## config.mk

```make
export PLATFORM = asap7
export DESIGN_NAME = uart_rx_ctrl
export DESIGN_NICKNAME = d
export VERILOG_FILES = /design/src/rtl/uart_rx_pkg.sv /design/src/rtl/uart_rx_edge_sampler.sv /design/src/rtl/uart_rx_ctrl.sv
export SDC_FILE = /design/constraint.sdc
export NUM_CORES = 1
export LEC_CHECK = 0
export ABC_AREA = 1
export BUFFER_PORTS_ARGS = -buffer_cell BUFx2_ASAP7_75t_R
export CAP_MARGIN = 20
export CORE_MARGIN = 2
export CORE_UTILIZATION = 55
export CORNER = BC
export CTS_BUF_LIST = BUFx8_ASAP7_75t_R
export DETAILED_ROUTE_END_ITERATION = 12
export PLACE_DENSITY = 0.76
export SETUP_SLACK_MARGIN = 5.0
export SYNTH_ARGS = -nofsm -noshare
export SYNTH_HDL_FRONTEND = slang
export SYNTH_SLANG_ARGS = --single-unit
export TNS_END_PERCENT = 20
```

## constraint.sdc

```tcl
# times in ps, capacitances in fF
create_clock -name CLK -period 730 [get_ports CLK]
set_clock_uncertainty 20 [all_clocks]
set_input_delay 36.5 -clock CLK [delete_from_list [all_inputs] [get_ports CLK]]
set_output_delay 36.5 -clock CLK [all_outputs]
set_load 2 [all_outputs]
```

## src/rtl/uart_rx_pkg.sv

```systemverilog
// Shared state encoding and constants for the UART receive controller.
package uart_rx_pkg;

   typedef enum logic [2:0] {
      S_IDLE   = 3'd0,
      S_START  = 3'd1,
      S_DATA   = 3'd2,
      S_PARITY = 3'd3,
      S_STOP   = 3'd4,
      S_BREAK  = 3'd5
   } rx_state_t;

   localparam logic PAR_EVEN = 1'b0;
   localparam logic PAR_ODD  = 1'b1;

   localparam int PRESCALE_4   = 4;
   localparam int PRESCALE_8   = 8;
   localparam int PRESCALE_16  = 16;
   localparam int PRESCALE_32  = 32;
   localparam int MIN_PRESCALE = 4;

endpackage

```

## src/rtl/uart_rx_edge_sampler.sv

```systemverilog
// Per-bit edge counter with three mid-bit samples and a majority vote.
// The vote is valid on edge mid+1 of every bit period.
module uart_rx_edge_sampler #(
   parameter int PRESCALE_WIDTH = 6
) (
   input  logic                      CLK,
   input  logic                      RST,
   input  logic                      start,
   input  logic                      run,
   input  logic                      RX_IN,
   input  logic [PRESCALE_WIDTH-1:0] prescale,
   output logic [PRESCALE_WIDTH-1:0] edge_cnt,
   output logic                      vote,
   output logic                      vote_valid
);

   localparam logic [PRESCALE_WIDTH-1:0] ONE = PRESCALE_WIDTH'(1);
   localparam logic [PRESCALE_WIDTH-1:0] TWO = PRESCALE_WIDTH'(2);

   logic [PRESCALE_WIDTH-1:0] mid;
   logic [2:0]                smp;

   assign mid = prescale >> 1;

   // The start-detect cycle is edge 0, so sampling is enabled there too.
   always_ff @(posedge CLK) begin
      if (RST) begin
         edge_cnt <= '0;
         smp      <= '0;
      end else begin
         if (start)
            edge_cnt <= ONE;
         else if (run)
            edge_cnt <= (edge_cnt == prescale - ONE) ? '0 : edge_cnt + ONE;
         else
            edge_cnt <= '0;

         if (start || run) begin
            if (edge_cnt == mid - TWO) smp[0] <= RX_IN;
            if (edge_cnt == mid - ONE) smp[1] <= RX_IN;
            if (edge_cnt == mid)       smp[2] <= RX_IN;
         end
      end
   end

   assign vote       = (smp[0] & smp[1]) | (smp[0] & smp[2]) | (smp[1] & smp[2]);
   assign vote_valid = (edge_cnt == mid + ONE);

endmodule

```

## src/rtl/uart_rx_ctrl.sv

```systemverilog
// UART receive controller: oversampled start/data/parity/stop framing with error pulses.
// Optional break detection is enabled by defining UART_RX_BREAK_DETECT_EN.
//
// state    | meaning
// IDLE     | line idle, waiting for a low level
// START    | validating start bit, glitch rejected at mid-bit vote
// DATA     | shifting DATA_WIDTH bits, LSB first
// PARITY   | checking the parity bit
// STOP     | checking one or two stop bits, leaves at mid of the last
// BREAK    | all-zero frame seen, waiting for a full bit of idle high
module uart_rx_ctrl
   import uart_rx_pkg::*;
#(
   parameter int DATA_WIDTH     = 8,
   parameter int PRESCALE_WIDTH = 6
) (
   input  logic                      CLK,
   input  logic                      RST,
   input  logic                      RX_IN,
   input  logic [PRESCALE_WIDTH-1:0] Prescale,
   input  logic                      PAR_EN,
   input  logic                      PAR_TYP,
   input  logic                      STOP2,
   output logic [DATA_WIDTH-1:0]     P_DATA,
   output logic                      Data_Valid,
   output logic                      par_err,
   output logic                      stp_err,
   output logic                      strt_glitch,
`ifdef UART_RX_BREAK_DETECT_EN
   output logic                      break_det,
`endif
   output logic                      busy
);

   localparam int BCW = $clog2(DATA_WIDTH);
   localparam logic [BCW-1:0]            BIT_LAST = BCW'(DATA_WIDTH - 1);
   localparam logic [PRESCALE_WIDTH-1:0] ONE      = PRESCALE_WIDTH'(1);

   rx_state_t                 state, nxt_state;
   logic [PRESCALE_WIDTH-1:0] prescale_l, presc_in, presc_use, edge_cnt;
   logic                      par_en_l, par_typ_l, stop2_l;
   logic [BCW-1:0]            bit_cnt;
   logic                      stop_idx;
   logic [DATA_WIDTH-1:0]     shadow;
   logic                      par_flag, stp_flag;
   logic                      vote, vote_valid;
   logic                      start_det, run, last_edge, last_stop, exp_par;
   logic                      glitch_set, frame_end, serr, dv_set, brk_hit;
`ifdef UART_RX_BREAK_DETECT_EN
   logic [PRESCALE_WIDTH-1:0] hi_cnt;
   logic                      par_bit;
`endif

   assign presc_in  = (Prescale < PRESCALE_WIDTH'(MIN_PRESCALE)) ?
                      PRESCALE_WIDTH'(MIN_PRESCALE) : Prescale;
   // In IDLE the frame has not been latched yet, so the live ratio sets sample points.
   assign presc_use = (state == S_IDLE) ? presc_in : prescale_l;
   assign start_det = (state == S_IDLE) && !RX_IN;
   assign run       = (state != S_IDLE) && (nxt_state != S_IDLE);
   assign last_edge = (edge_cnt == prescale_l - ONE);
   assign last_stop = !stop2_l || stop_idx;
   assign exp_par   = (^shadow) ^ (par_typ_l == PAR_ODD);

   uart_rx_edge_sampler #(.PRESCALE_WIDTH(PRESCALE_WIDTH)) u_sampler (
      .CLK        (CLK),
      .RST        (RST),
      .start      (start_det),
      .run        (run),
      .RX_IN      (RX_IN),
      .prescale   (presc_use),
      .edge_cnt   (edge_cnt),
      .vote       (vote),
      .vote_valid (vote_valid)
   );

`ifdef UART_RX_BREAK_DETECT_EN
   assign brk_hit = (state == S_STOP) && vote_valid && !stop_idx && !vote &&
                    (shadow == '0) && (!par_en_l || !par_bit);
`else
   assign brk_hit = 1'b0;
`endif

   always_ff @(posedge CLK) begin
      if (RST) begin
         state       <= S_IDLE;
         prescale_l  <= '0;
         par_en_l    <= 1'b0;
         par_typ_l   <= 1'b0;
         stop2_l     <= 1'b0;
         bit_cnt     <= '0;
         stop_idx    <= 1'b0;
         shadow      <= '0;
         par_flag    <= 1'b0;
         stp_flag    <= 1'b0;
         P_DATA      <= '0;
         Data_Valid  <= 1'b0;
         par_err     <= 1'b0;
         stp_err     <= 1'b0;
         strt_glitch <= 1'b0;
`ifdef UART_RX_BREAK_DETECT_EN
         break_det   <= 1'b0;
         hi_cnt      <= '0;
         par_bit     <= 1'b0;
`endif
      end else begin
         state       <= nxt_state;
         Data_Valid  <= dv_set;
         par_err     <= frame_end && par_flag;
         stp_err     <= frame_end && serr;
         strt_glitch <= glitch_set;
         if (dv_set) P_DATA <= shadow;

         if (start_det) begin
            prescale_l <= presc_in;
            par_en_l   <= PAR_EN;
            par_typ_l  <= PAR_TYP;
            stop2_l    <= STOP2;
            par_flag   <= 1'b0;
            stp_flag   <= 1'b0;
            stop_idx   <= 1'b0;
            bit_cnt    <= '0;
         end

         if (state == S_DATA) begin
            if (vote_valid) shadow <= {vote, shadow[DATA_WIDTH-1:1]};
            if (last_edge && bit_cnt != BIT_LAST) bit_cnt <= bit_cnt + BCW'(1);
         end

         if (state == S_PARITY && vote_valid && (vote != exp_par)) par_flag <= 1'b1;

         if (state == S_STOP) begin
            if (vote_valid && !vote) stp_flag <= 1'b1;
            if (last_edge) stop_idx <= 1'b1;
         end
`ifdef UART_RX_BREAK_DETECT_EN
         break_det <= brk_hit;
         if (state == S_PARITY && vote_valid) par_bit <= vote;
         if (state == S_BREAK && RX_IN) hi_cnt <= hi_cnt + ONE;
         else                           hi_cnt <= '0;
`endif
      end
   end

   always_comb begin
      nxt_state = state;
      case (state)
         S_IDLE:   if (!RX_IN) nxt_state = S_START;
         S_START: begin
            if (vote_valid && vote) nxt_state = S_IDLE;
            else if (last_edge)     nxt_state = S_DATA;
         end
         S_DATA:   if (last_edge && bit_cnt == BIT_LAST)
                      nxt_state = par_en_l ? S_PARITY : S_STOP;
         S_PARITY: if (last_edge) nxt_state = S_STOP;
         S_STOP: begin
            if (brk_hit)                       nxt_state = S_BREAK;
            else if (vote_valid && last_stop)  nxt_state = S_IDLE;
         end
`ifdef UART_RX_BREAK_DETECT_EN
         S_BREAK:  if (RX_IN && hi_cnt == prescale_l - ONE) nxt_state = S_IDLE;
`endif
         default:  nxt_state = S_IDLE;
      endcase
   end

   always_comb begin
      busy       = (state != S_IDLE);
      glitch_set = (state == S_START) && vote_valid && vote;
      frame_end  = (state == S_STOP) && vote_valid && last_stop && !brk_hit;
      serr       = stp_flag || !vote;
      dv_set     = frame_end && !par_flag && !serr;
   end

endmodule

```

# Word-level counts from Yosys, hierarchy flattened
# Index checks and enable logic that the tools add are counted.
totals:
  reg_bits: 47
  in_bits: 12
  output_inout_bits: 13
  word_cells: 107
op_classes:
  addsub: 7
  order_cmp: 1
  eq_ne: 13
  muxes: 24
  n_bitwise: 7
  reduce_logical: 35
op_table:
  columns: ["op", "n"]
  rows:
  - ["$eq A6 B6 Y1", 5]
  - ["$mux W3", 10]
  - ["$logic_and A1 B1 Y1", 17]
  - ["$pmux W3 S5", 1]
  - ["$mux W6", 2]
  - ["$sub A6 B1 Y6 const B", 2]
  - ["$mux W1", 11]
  - ["$reduce_and A2 Y1", 4]
  - ["$reduce_xor A8 Y1", 1]
  - ["$add A5 B1 Y6 const B", 1]
  - ["$add A6 B1 Y6 const B", 1]
  - ["$eq A3 B2 Y1 const B", 2]
  - ["$eq A3 B3 Y1 const B", 2]
  - ["$eq A6 B5 Y1", 1]
  - ["$lt A6 B3 Y1 const B", 1]
  - ["$reduce_bool A3 Y1", 2]
  - ["$sub A5 B1 Y6 const B", 1]
  - ["$sub A5 B2 Y6 const B", 1]
  - ["$logic_not A1 Y1", 5]
  - ["$reduce_or A4 Y1", 1]
  - ["$add A3 B1 Y3 const B", 1]
  - ["$and A1 B1 Y1", 3]
  - ["$eq A3 B1 Y1 const B", 1]
  - ["$logic_not A3 Y1", 1]
  - ["other kinds (7)", 10]

# Depth between registers and ports, before layout
# Gate-level depths: netlist (run 1).
logic_depth:
  word_depth: 12
  mapped_depth: 16
  ltp_nobuf: 15

# By module
# Synthesis (run 1) repeated with hierarchy kept, for this count alone.
hier_totals:
  hier_cells: 429
  hier_area_um2: 50.840
modules_own_cells:
  columns: ["mod", "instances", "cells_each", "area_per_inst_um2", "seq_area_each_um2"]
  rows:
  - ["uart_rx_ctrl", 1, 275, 32.718, 11.081]
  - ["uart_rx_edge_sampler", 1, 154, 18.123, 2.624]

# Least setup slack after synthesis (run 1)
# OpenSTA, ideal clock, no wires.
synth_path:
  path_kind: "register to register"
  start: "register state[2]"
  end: "register u_sampler.smp[1]"
  setup_ps: 15.4
  arrival_time_ps: 293.4
  required_ps: 694.6
  setup_slack_ps: 401.2
  stages_incl_launch_ff: 16
  n_path_buf: 1
  period_less_slack_ps: 328.8
  cell_sequence: "DFFHQNx1 -> INVx3 -> BUFx6f -> OAI21x1 -> OAI21x1 -> INVx2 -> NAND2x1 -> NOR2x1 -> XOR2x2 -> NOR2x2 -> NAND3x2 -> AOI21x1 -> NAND2x2 -> OAI21x1 -> AND2x2 -> NOR2x2"
synth_between:
  elab_chain_cells: 11
  elab_cells_between_ends: 25
  cone_classes: "2 x add/sub; 6 x eq/ne; 8 x mux; 9 x reduce/logical"
synth_lines:
  columns: ["element", "line", "rtl"]
  rows:
  - ["start, declared", "uart_rx_ctrl.sv:39", "rx_state_t state, nxt_state;"]
  - ["start signal, assigned", "uart_rx_ctrl.sv:106", "state <= nxt_state;"]
  - ["$logic_not A3 Y1", "uart_rx_ctrl.sv:57, uart_rx_ctrl.sv:58, uart_rx_ctrl.sv:146", null]
  - ["$mux W6", "uart_rx_ctrl.sv:57", "assign presc_use = (state == S_IDLE) ? presc_in : prescale_l;"]
  - ["$add A5 B1 Y6", "uart_rx_edge_sampler.sv:47", "assign vote_valid = (edge_cnt == mid + ONE);"]
  - ["$eq A6 B6 Y1", "uart_rx_edge_sampler.sv:47", null]
  - ["$logic_and A1 B1 Y1 (on tied branches)", "uart_rx_ctrl.sv:157, uart_rx_ctrl.sv:149", null]
  - ["$mux W3 (on tied branches)", "uart_rx_ctrl.sv:157, uart_rx_ctrl.sv:149", null]
  - ["$pmux W3 S5", "uart_rx_ctrl.sv:146", "case (state)"]
  - ["$reduce_bool A3 Y1", "uart_rx_ctrl.sv:59", "assign run = (state != S_IDLE) && (nxt_state != S_IDLE);"]
  - ["$logic_and A1 B1 Y1", "uart_rx_ctrl.sv:59", null]
  - ["$logic_or A1 B1 Y1", "uart_rx_edge_sampler.sv:38", "if (start || run) begin"]
  - ["$reduce_and A2 Y1 (no source line) (*)", null, null]
  - ["end signal, assigned", "uart_rx_edge_sampler.sv:29", "smp <= '0;"]
  - ["end signal, assigned", "uart_rx_edge_sampler.sv:40", "if (edge_cnt == mid - ONE) smp[1] <= RX_IN;"]
  - ["end, declared", "uart_rx_edge_sampler.sv:21", "logic [2:0] smp;"]
# Every way passes the cells marked *; elsewhere a longest branch is shown, timed or not.
# A chain may end at the register's enable or synchronous reset.

# Worst setup path after layout (run 1)
layout_path:
  start: "register state[0]"
  end: "register P_DATA[1]"
layout_between:
  elab_chain_cells: 8
  elab_cells_between_ends: 9
  cone_classes: "1 x add/sub; 2 x eq/ne; 1 x mux; 5 x reduce/logical"
layout_lines:
  columns: ["element", "line", "rtl"]
  rows:
  - ["$logic_not A3 Y1", "uart_rx_ctrl.sv:57", null]
  - ["$mux W6", "uart_rx_ctrl.sv:57", null]
  - ["$add A5 B1 Y6", "uart_rx_edge_sampler.sv:47", null]
  - ["$eq A6 B6 Y1", "uart_rx_edge_sampler.sv:47", null]
  - ["$logic_and A1 B1 Y1 (*) (2 in a row)", "uart_rx_ctrl.sv:169", "frame_end = (state == S_STOP) && vote_valid && last_stop && !brk_hit;"]
  - ["$logic_and A1 B1 Y1 (*) (2 in a row)", "uart_rx_ctrl.sv:171", "dv_set = frame_end && !par_flag && !serr;"]
  - ["end signal, assigned", "uart_rx_ctrl.sv:111", "if (dv_set) P_DATA <= shadow;"]
  - ["end, declared", "uart_rx_ctrl.sv:24", "output logic [DATA_WIDTH-1:0] P_DATA,"]
# Marked as above.

==> results of run 1 <==
-- flip-flops by register name, indices dropped and copies added (netlist names), 3 cells and up --
| name | flops |
|---|---|
| P_DATA | 8 |
| bit_cnt | 3 |
| prescale_l | 6 |
| shadow | 8 |
| state | 3 |
| u_sampler.edge_cnt | 6 |
| u_sampler.smp | 3 |
-- what timing repair did --
action	in CTS	in global routing
setup endpoints to repair	0	0
hold buffers	3	0
endpoints found under the hold margin	3	0
-- power by group through the flow --
| stage | clock network [mW] | registers, mW | logic, mW |
|---|---|---|---|
| floorplan | 0 | 0.106 | 0.0770 |
| CTS | 0.0731 | 0.104 | 0.0832 |
| global placement | 0 | 0.108 | 0.0819 |
| detailed placement | 0 | 0.108 | 0.0826 |
| finish | 0.0716 | 0.104 | 0.0831 |
| global route | 0.0754 | 0.105 | 0.0866 |
-- placed cells by master (no fill, tap or decap), types with 3 or more instances in the layout --
cell / instances
AND2x2: 8
AND3x1: 11
AO21x1: 11
AOI211x1: 3
AOI21x1: 24
BUFx2: 27
BUFx8: 5
DFFHQNx1: 47
INVx1: 62
INVx2: 4
INVx3: 4
NAND2x1: 38
NAND2x2: 6
NAND3x1: 3
NAND3x2: 3
NOR2x1: 50
NOR2x2: 15
NOR3x1: 5
OA211x2: 12
OA21x2: 14
OAI21x1: 37
OR3x1: 3
XNOR2x2: 4
XOR2x2: 24
-- worst min-delay path by stage --
stage                  to  slack (ps)
3_5_place_dp    P_DATA[6]          16
6_report       bit_cnt[1]           2
4_1_cts        bit_cnt[1]         0.7
2_1_floorplan   P_DATA[0]          15
3_3_place_gp    P_DATA[3]          16
5_1_grt        bit_cnt[1]         0.8
-- per-layer routing --
| metal | wire, um | share of wire (%) | track usage [%] |
|---|---|---|---|
| M7 | 0 | 0 | 0 |
| M6 | 0 | 0 | 0 |
| M5 | 27 | 3.1 | 1.575 |
| M4 | 55 | 6.4 | 1.342 |
| M3 | 446 | 52 | 12.65 |
| M2 | 330 | 38 | 13.10 |
-- layout make-up --
type	instances	area (um^2)	area share, %
multi-input cells	283	32.37	59.34
flip-flops and latches	47	13.71	25.13
inverters	68	3.091	5.667
well taps	70	2.041	3.742
repair buffers	27	1.968	3.609
clock buffers	5	0.8748	1.604
clock inverters	3	0.4957	0.9088
-- stage by stage --
step                      cells  hold WS, ps  setup WS [ps]  total power, mW
after floorplan             414        15.15          401.2           0.1828
after global placement      492        16.07          365.7           0.1896
after detailed placement    492        16.31          359.3           0.1903
after CTS                   503       0.7075          356.2           0.2607
after global routing        503       0.7896          338.9           0.2665
final                       503        1.736          351.4           0.2590
-- critical path, stage by stage, from the launching register on --
cell	delay, ps
DFFHQNx1	55
NAND2x2	37
NOR2x2	33
NOR2x2	19
NOR2x2	18
NOR2x1	15
NAND2x1	11
NOR2x2	12
NOR3x2	17
NAND3x1	20
OR4x1	66
OAI21x1	17
AOI21x1	14
-- logic make-up after synthesis --
group / count (synthesis) / synth area share (%)
and+or+nand+nor: 150 / 31.36
AOI/OAI and AO/OA: 104 / 23.24
buffers and inverters: 84 / 9.326
DFF: 47 / 26.97
xor gates and xnor gates: 28 / 8.838
adders and majority gates: 1 / 0.2582
==> results.toml, run 1 <==
[clocking]
cts_num_sinks = 47
cts.clk_slew.worst_paths_ps = 16
numCtsBuffers = 5
htree_num_levels = 2
cts_tree = "built"
ctsResizeCount = 0
clockBufferDepth = 2
cts_root_buf = "BUFx8"
post-cts-setup-buffers = 0
clock_latency_ps = 39

[power]
p_sw_mw = 0.09011
swShare_pct = 34.79
power_frac_seq_pct = 40.3
internal_power_mw = 0.1689
peakVddDrop_v = 0.001381
p_leak_nw = 33.26
p_clk_share_pct = 27.6
power-per-cell-area_nw_per_um2 = 4748
pwr-share-comb_pct = 32.1

[worst_setup_path]
worst_ep_required_time_ps = 735
start_kind = "flop"
endpoint_kind = "flop"
critPathArrivalTime_ps = 383
reg2regPathDepth = 12
critPathKind = "reg -> reg"
rrSetupSlack_ps = 351
endpoint = "P_DATA[1]"
crit_fanout = 17
setup.worst_path.start = "state[0]"
r2r-start = "state[0]"
r2r-end = "P_DATA[1]"

[floorplan]
io_pins = 25
num_rows = 35
core_um2 = 90.32
initial_utilization_pct = 56.25
die_w_um = 13.61
dieArea_um2 = 185.3
fp.dieH_um = 13.61

[timing]
worst_pin_slew_ps = 222.1
period_share_pct = 51.86
finalSetupViolCount = 0
slew_viol_final = 0
fmax_ghz = 2.642
min_period_ps = 378.6
finalHoldViolCount = 0
relSlewSlack_pct = 30.58
fin_setup_tns_ps = 0
rsz0062_at_grt = "false"

[place]
dpl-instance-area_um2 = 52.95
dp_hpwl_um = 696.2
place_congestion = 0.5918
place.port_buffers = 24

[drt]
vias = 3297
drc = 0
dr.pass1.iters = 2
drt.antenna.violating_nets = 0
drt-total-wl_um = 860
initialDrtViolationCount = 75
avgRoutedWirePerCell_um = 1.710
viasPerCell = 6.555

[outcome]
status = "finished clean"

[grt]
grt_use_total_pct = 5.946
grt_pass1_vias = 3093
grt_pass1_wl_mm = 1.440
grt-ovfl-total = 0
grt_max_degree = 36

[logic_synthesis]
netlist_instances = 414
synth_seq_cells = 47
syn_avg_cell_area_um2 = 0.1227
synth_most_common_cell = "INVx1"
syn-num-nets = 426
ys.flop_type = "DFFHQNx1"
seq_area_frac_synth_pct = 26.97
async_flop_share_pct = 0
synth_largest_area_cell = "DFFHQNx1"
synth.yosys.warnings = 1
synth_area_um2 = 50.81
synthDistinctLibCells = 35
ys_top_cells_by_count = "INVx1 (62), NOR2x1 (50), DFFHQNx1 (47)"
synth_area_leaders = "DFFHQNx1 (27%), NOR2x1 (8.6%), OAI21x1 (8.5%)"
yosys.area.top_type_share_pct = 26.97

[worst_hold_path]
hold_class = "in -> reg"
hold_start = "RST"
hold-path-cell-count = 2

[final_layout]
post-route-util_pct = 60.39
nFillCells = 481
drive_above_1_share_pct = 30.48
fin_area_um2 = 54.54
area_growth_pct = 7.346
layout.nets = 444
antennaDiodeCount = 0

[run]
drv_cap = 0
(Power assumes the default switching activity.)
==> run 2: changes to the inputs <==
- ABC_AREA: 1 -> 0
- PLACE_DENSITY: 0.76 -> 0.79
- clock period: 730 -> 340 ps (I/O delays scaled with it)
==> run 2 against run 1 <==
- global-route usage grew 0.18 points
- wire length grew 4.2%
- via count grew 4.2%
- critical path type unchanged
- largest power group unchanged
==> results.toml, run 2 <==
[floorplan]
dieArea_um2 = 175.4
num_rows = 33
die_w_um = 13.24
fp.dieH_um = 13.24
initial_utilization_pct = 57.45
io_pins = 25
core_um2 = 81.79

[logic_synthesis]
synth_seq_cells = 47
synth_area_leaders = "DFFHQNx1 (29%), XNOR2x2 (8.9%), OA211x2 (7.4%)"
yosys.area.top_type_share_pct = 29.17
synth_most_common_cell = "INVx1"
netlist_instances = 384
syn-num-nets = 396
synth.yosys.warnings = 1
ys.flop_type = "DFFHQNx1"
seq_area_frac_synth_pct = 29.17
synth_area_um2 = 46.99
async_flop_share_pct = 0
ys_top_cells_by_count = "INVx1 (52), DFFHQNx1 (47), NAND2x1 (38)"
synth_largest_area_cell = "DFFHQNx1"
synthDistinctLibCells = 37
syn_avg_cell_area_um2 = 0.1224

[final_layout]
final_common_cell = "INVx1"
antennaDiodeCount = 0
area_growth_pct = 13.81
layout_common_cells = "INVx1 (52), DFFHQNx1 (47), NAND2x1 (37), BUFx2 (37), OA211x2 (30)"
reg_top3 = "P_DATA x8, shadow x8"
fin_area_um2 = 53.48
layout.nets = 443
drive_above_1_share_pct = 43.75

[drt]
vias = 3434
initialDrtViolationCount = 85
drt.antenna.violating_nets = 0
dr.pass1.iters = 4
drt-total-wl_um = 896
drc = 0
viasPerCell = 6.896
avgRoutedWirePerCell_um = 1.799

[timing]
fmax_ghz = 3.017
fin_setup_tns_ps = 0
setup_ws_ps = 8.509
rsz0062_at_grt = "false"
whs_ps = 2.208
finalSetupViolCount = 0
slew_viol_final = 0
finalHoldViolCount = 0
worst_pin_slew_ps = 101.3
min_period_ps = 331.5
relSlewSlack_pct = 68.35
period_share_pct = 97.50

[grt]
grt-ovfl-total = 0
grt_use_total_pct = 6.128
grt_max_degree = 24
grt_pass1_vias = 3170
grt_pass1_wl_mm = 1.458

[run]
drv_cap = 0

[power]
p_total_mw = 0.6090
swShare_pct = 32.60
internal_power_mw = 0.4104
p_sw_mw = 0.1985
power-per-cell-area_nw_per_um2 = 11390
p_leak_nw = 37.06
p_clk_share_pct = 25.3
pwr-share-comb_pct = 37.2
peakVddDrop_v = 0.003762
power_frac_seq_pct = 37.4

[worst_setup_path]
crit_fanout = 8
critPathKind = "reg -> reg"
slowest_delay_ps = 52
critPathArrivalTime_ps = 348
critical-path-slowest-cell = "OR5x2"
worst_ep_required_time_ps = 356
worstPathCellList = "AND3x4 > BUFx6f > BUFx3 > BUFx3 > AND5x1 > AO21x1 > NOR2x1 > AO211x2 > OA31x2 > OR5x2 > AO21x1 > OA211x2"
crit_buf_inv = 3
start_kind = "flop"
endpoint_kind = "flop"
critical-path-top-delay-family = "simple AND/OR/NAND/NOR gates"

[place]
place.port_buffers = 24
place_congestion = 0.5632
pre_cts_ws_ps = -7.210
dpl-instance-area_um2 = 50.53
dp_hpwl_um = 679.5

[clocking]
htree_num_levels = 2
cts_tree = "built"
cts_root_buf = "BUFx8"
cts_num_sinks = 47
clock_latency_ps = 38
numCtsBuffers = 5
clockBufferDepth = 2
cts.clk_slew.worst_paths_ps = 15

[outcome]
status = "finished clean"

[worst_hold_path]
hold_class = "in -> reg"
## run 2: cell types whose count changed after synthesis, moves of 11 or more
| cell | previous run | this run |
|---|---|---|
| NOR2x1 | 50 | 11 |
| OAI21x1 | 37 | 4 |
| AOI21x1 | 24 | 2 |
| XNOR2x2 | 4 | 26 |
| XOR2x2 | 24 | 5 |
| OA211x2 | 12 | 30 |
| NOR2x2 | 15 | 0 |
| OR3x1 | 3 | 18 |
| AND4x1 | 2 | 13 |
| OR2x2 | 0 | 11 |
## run 2: layer usage
layer	routed length (um)	track usage, %
M2	338	13.03
M3	449	13.18
M4	75	1.381
M5	32	1.915
M6	0	0
M7	0	0
## run 2: metrics by stage
step	cells	util, %
floorplan	384	-
global placement	472	61.78
detailed placement	472	61.78
CTS	493	64.63
global route	498	65.38
finish	498	65.38
## run 2: timing repair
item / CTS / global route
pin swaps: 0 / 10
endpoints found under the setup margin: 7 / 10
setup buffers: 0 / 5
cloned: 0 / 0
hold buffers: 13 / 0
hold endpoints to repair: 9 / 0
resized for setup: 2 / 4
## run 2: cells by family (layout without fill, tap and decap cells)
| family | count (synthesis) | count (layout) | synth area share [%] |
|---|---|---|---|
| XOR/XNOR | 31 | 31 | 10.58 |
| buffers and inverters | 79 | 127 | 10.33 |
| adder cells (fa/ha/maj) | 1 | 1 | 0.2792 |
| AO/OA/AOI/OAI | 77 | 77 | 19.42 |
| flip-flops | 47 | 47 | 29.17 |
| AND/OR/NAND/NOR | 149 | 149 | 30.22 |
## run 2: path summary, 6_finish.rpt
check              startpoint                to  slack [ps]  cells past startpoint
max                  state[0]  u_sampler.smp[2]           9                     12
min                       RST  u_sampler.smp[1]           2                      5
max reg2reg          state[0]  u_sampler.smp[2]           9                     12
min reg2reg  u_sampler.smp[1]  u_sampler.smp[1]          25                      1
## run 2: power by group through the flow
stage / sequential [mW] / clock [mW] / combinational (mW)
global placement: 0.235 / 0 / 0.210
detailed placement: 0.235 / 0 / 0.213
floorplan: 0.233 / 0 / 0.190
CTS: 0.228 / 0.156 / 0.217
finish: 0.228 / 0.154 / 0.227
global route: 0.228 / 0.163 / 0.234
## run 2: cell type report
type / count / area, um^2
sequential: 47 / 13.71
inverter: 53 / 2.391
multi-input combinational: 258 / 28.69
clock buffer: 5 / 0.8748
tap: 66 / 1.925
timing repair buffer: 66 / 5.409
fill: 417 / 28.31
clock inverter: 3 / 0.4811
## run 2: worst min-delay path, cell delays in order
cell,delay (ps)
BUFx2,10
BUFx2,11
BUFx2,13
BUFx2,14
AOI211x1,7
==> run 3: changes to the inputs <==
- CTS_CLUSTER_SIZE: not set -> 24
- clock period: 340 -> 270 ps (I/O delays scaled with it)
==> run 3 against run 2 <==
- the run now ends with setup timing unresolved
- largest cell class unchanged
- register-to-register slack worse by 55 ps
- hold slack is essentially flat
- total power is 35% higher
- first-iteration DRC count is 8.2% higher
- maximum frequency rose by 4.9%
- setup slack lost 55 ps
- utilization rose by 5.9 points
- critical endpoint is now u_sampler.smp[0]
- final cell count rose by 9.4%
==> results.toml, run 3 (synthesized netlist as in run 2, its figures left out) <==
[final_layout]
layout_common_cells = "BUFx3 (63), INVx1 (52), DFFHQNx1 (47)"
area_growth_pct = 24.02
fin_area_um2 = 58.28
layout.nets = 490
drive_above_1_share_pct = 49.90
antennaDiodeCount = 0
final_common_cell = "BUFx3"
finalNonFillerCells = 545
post-route-util_pct = 71.25
reg_top3 = "P_DATA x8, shadow x8"

[drt]
initialDrtViolationCount = 92
drc = 0
drt.antenna.violating_nets = 0
viasPerCell = 6.576
dr.pass1.iters = 4
vias = 3584
avgRoutedWirePerCell_um = 1.694
drt-total-wl_um = 923

[worst_setup_path]
critPathArrivalTime_ps = 326
r2r-end = "u_sampler.smp[0]"
endpoint = "u_sampler.smp[0]"
rrSetupSlack_ps = -46
r2r-start = "state[1]"
reg2regPathDepth = 11
crit_fanout = 6
endpoint_kind = "flop"
worst_ep_required_time_ps = 280
critPathKind = "reg -> reg"
start_kind = "flop"
setup.worst_path.start = "state[1]"

[place]
dpl-instance-area_um2 = 55.05
pre_cts_ws_ps = -56.08
place_congestion = 0.5610
dp_hpwl_um = 720.6
place_inst = 519
place.port_buffers = 24

[timing]
rsz0062_at_grt = "true"
relSlewSlack_pct = 72.24
fmax_ghz = 3.163
setup_ws_ps = -46.14
period_share_pct = 117.1
finalSetupViolCount = 31
finalHoldViolCount = 0
fin_setup_tns_ps = -987.9
slew_viol_final = 0
worst_pin_slew_ps = 88.82
min_period_ps = 316.1
whs_ps = 2.187

[outcome]
status = "complete, but fails checks"
violations = "setup timing"

[grt]
use_m4_pct = 1.759
top_usage_layer = "M3"
grt_util_m3_pct = 14.21
grt_max_degree = 23
grt_use_total_pct = 6.400
grt_pass1_wl_mm = 1.533
grt-ovfl-total = 0
grt_pass1_vias = 3352
grt_util_m2_pct = 13.39

[power]
internal_power_mw = 0.5624
p_leak_nw = 42.32
swShare_pct = 31.74
p_sw_mw = 0.2615
peakVddDrop_v = 0.004409
pwr-share-comb_pct = 42.1
p_clk_share_pct = 23.4
power_frac_seq_pct = 34.4
power-per-cell-area_nw_per_um2 = 14140
p_total_mw = 0.8240

[floorplan]
io_pins = 25
dieArea_um2 = 175.4
initial_utilization_pct = 57.45
die_w_um = 13.24
fp.dieH_um = 13.24
num_rows = 33
core_um2 = 81.79

[clocking]
cts_num_sinks = 47
numCtsBuffers = 5
htree_num_levels = 2
clock_latency_ps = 38
clockBufferDepth = 2
cts_tree = "built"
cts_root_buf = "BUFx8"
cts.clk_slew.worst_paths_ps = 15

[run]
drv_cap = 0

[worst_hold_path]
hold_class = "in -> reg"
-- run 3: layout make-up --
type | instances | area (um^2)
clock buffers | 5 | 0.8748
clock inverters | 3 | 0.4811
fillers | 417 | 23.52
inverters | 53 | 2.391
multi-input cells | 258 | 28.87
flip-flops and latches | 47 | 13.71
well taps | 66 | 1.925
repair buffers | 113 | 10.03
-- run 3: how the worst min path moves through the flow --
stage	from	end	slack, ps	cells after the start
2_1_floorplan	RST	u_sampler.smp[1]	-11	1
3_3_place_gp	RST	u_sampler.smp[1]	5	2
3_5_place_dp	RST	u_sampler.smp[1]	5	2
4_1_cts	PAR_EN	par_en_l	2	4
5_1_grt	Prescale[3]	prescale_l[3]	3	4
6_report	PAR_EN	par_en_l	2	4
-- run 3: worst max-delay path, cell delays in order (launching register included) --
cell      delay, ps
DFFHQNx1         40
AND3x4           27
BUFx6f           15
OR3x1            25
AND3x1           17
OR5x1            25
OA211x2          33
OA31x2           20
OR5x1            37
BUFx6f           19
NAND3x1           8
OA211x2          20
-- run 3: timing repair --
action                                  4_1_cts  5_1_grt
resized for setup                            12        2
hold buffers                                 14        0
endpoints found under the hold margin        10        0
setup buffers                                 4        0
pin swaps                                    24       11
endpoints found under the setup margin       33       33
-- run 3: power by group through the flow --
stage                     clock network (mW)  registers [mW]  logic (mW)
final                                  0.193           0.284       0.347
after global routing                   0.204           0.284       0.359
after CTS                              0.194           0.284       0.343
after detailed placement                   0           0.293       0.325
after global placement                     0           0.292       0.322
after floorplan                            0           0.293       0.240
-- run 3: routing by layer --
| layer | routed length [um] | share of wire, % | vias up |
|---|---|---|---|
| M1 | - | - | 1486 |
| M2 | 339 | 37 | 1901 |
| M3 | 489 | 53 | 170 |
| M4 | 74 | 8.0 | 25 |
| M5 | 19 | 2.1 | 2 |
| M6 | 0 | 0 | 0 |
| M7 | 0 | 0 | - |
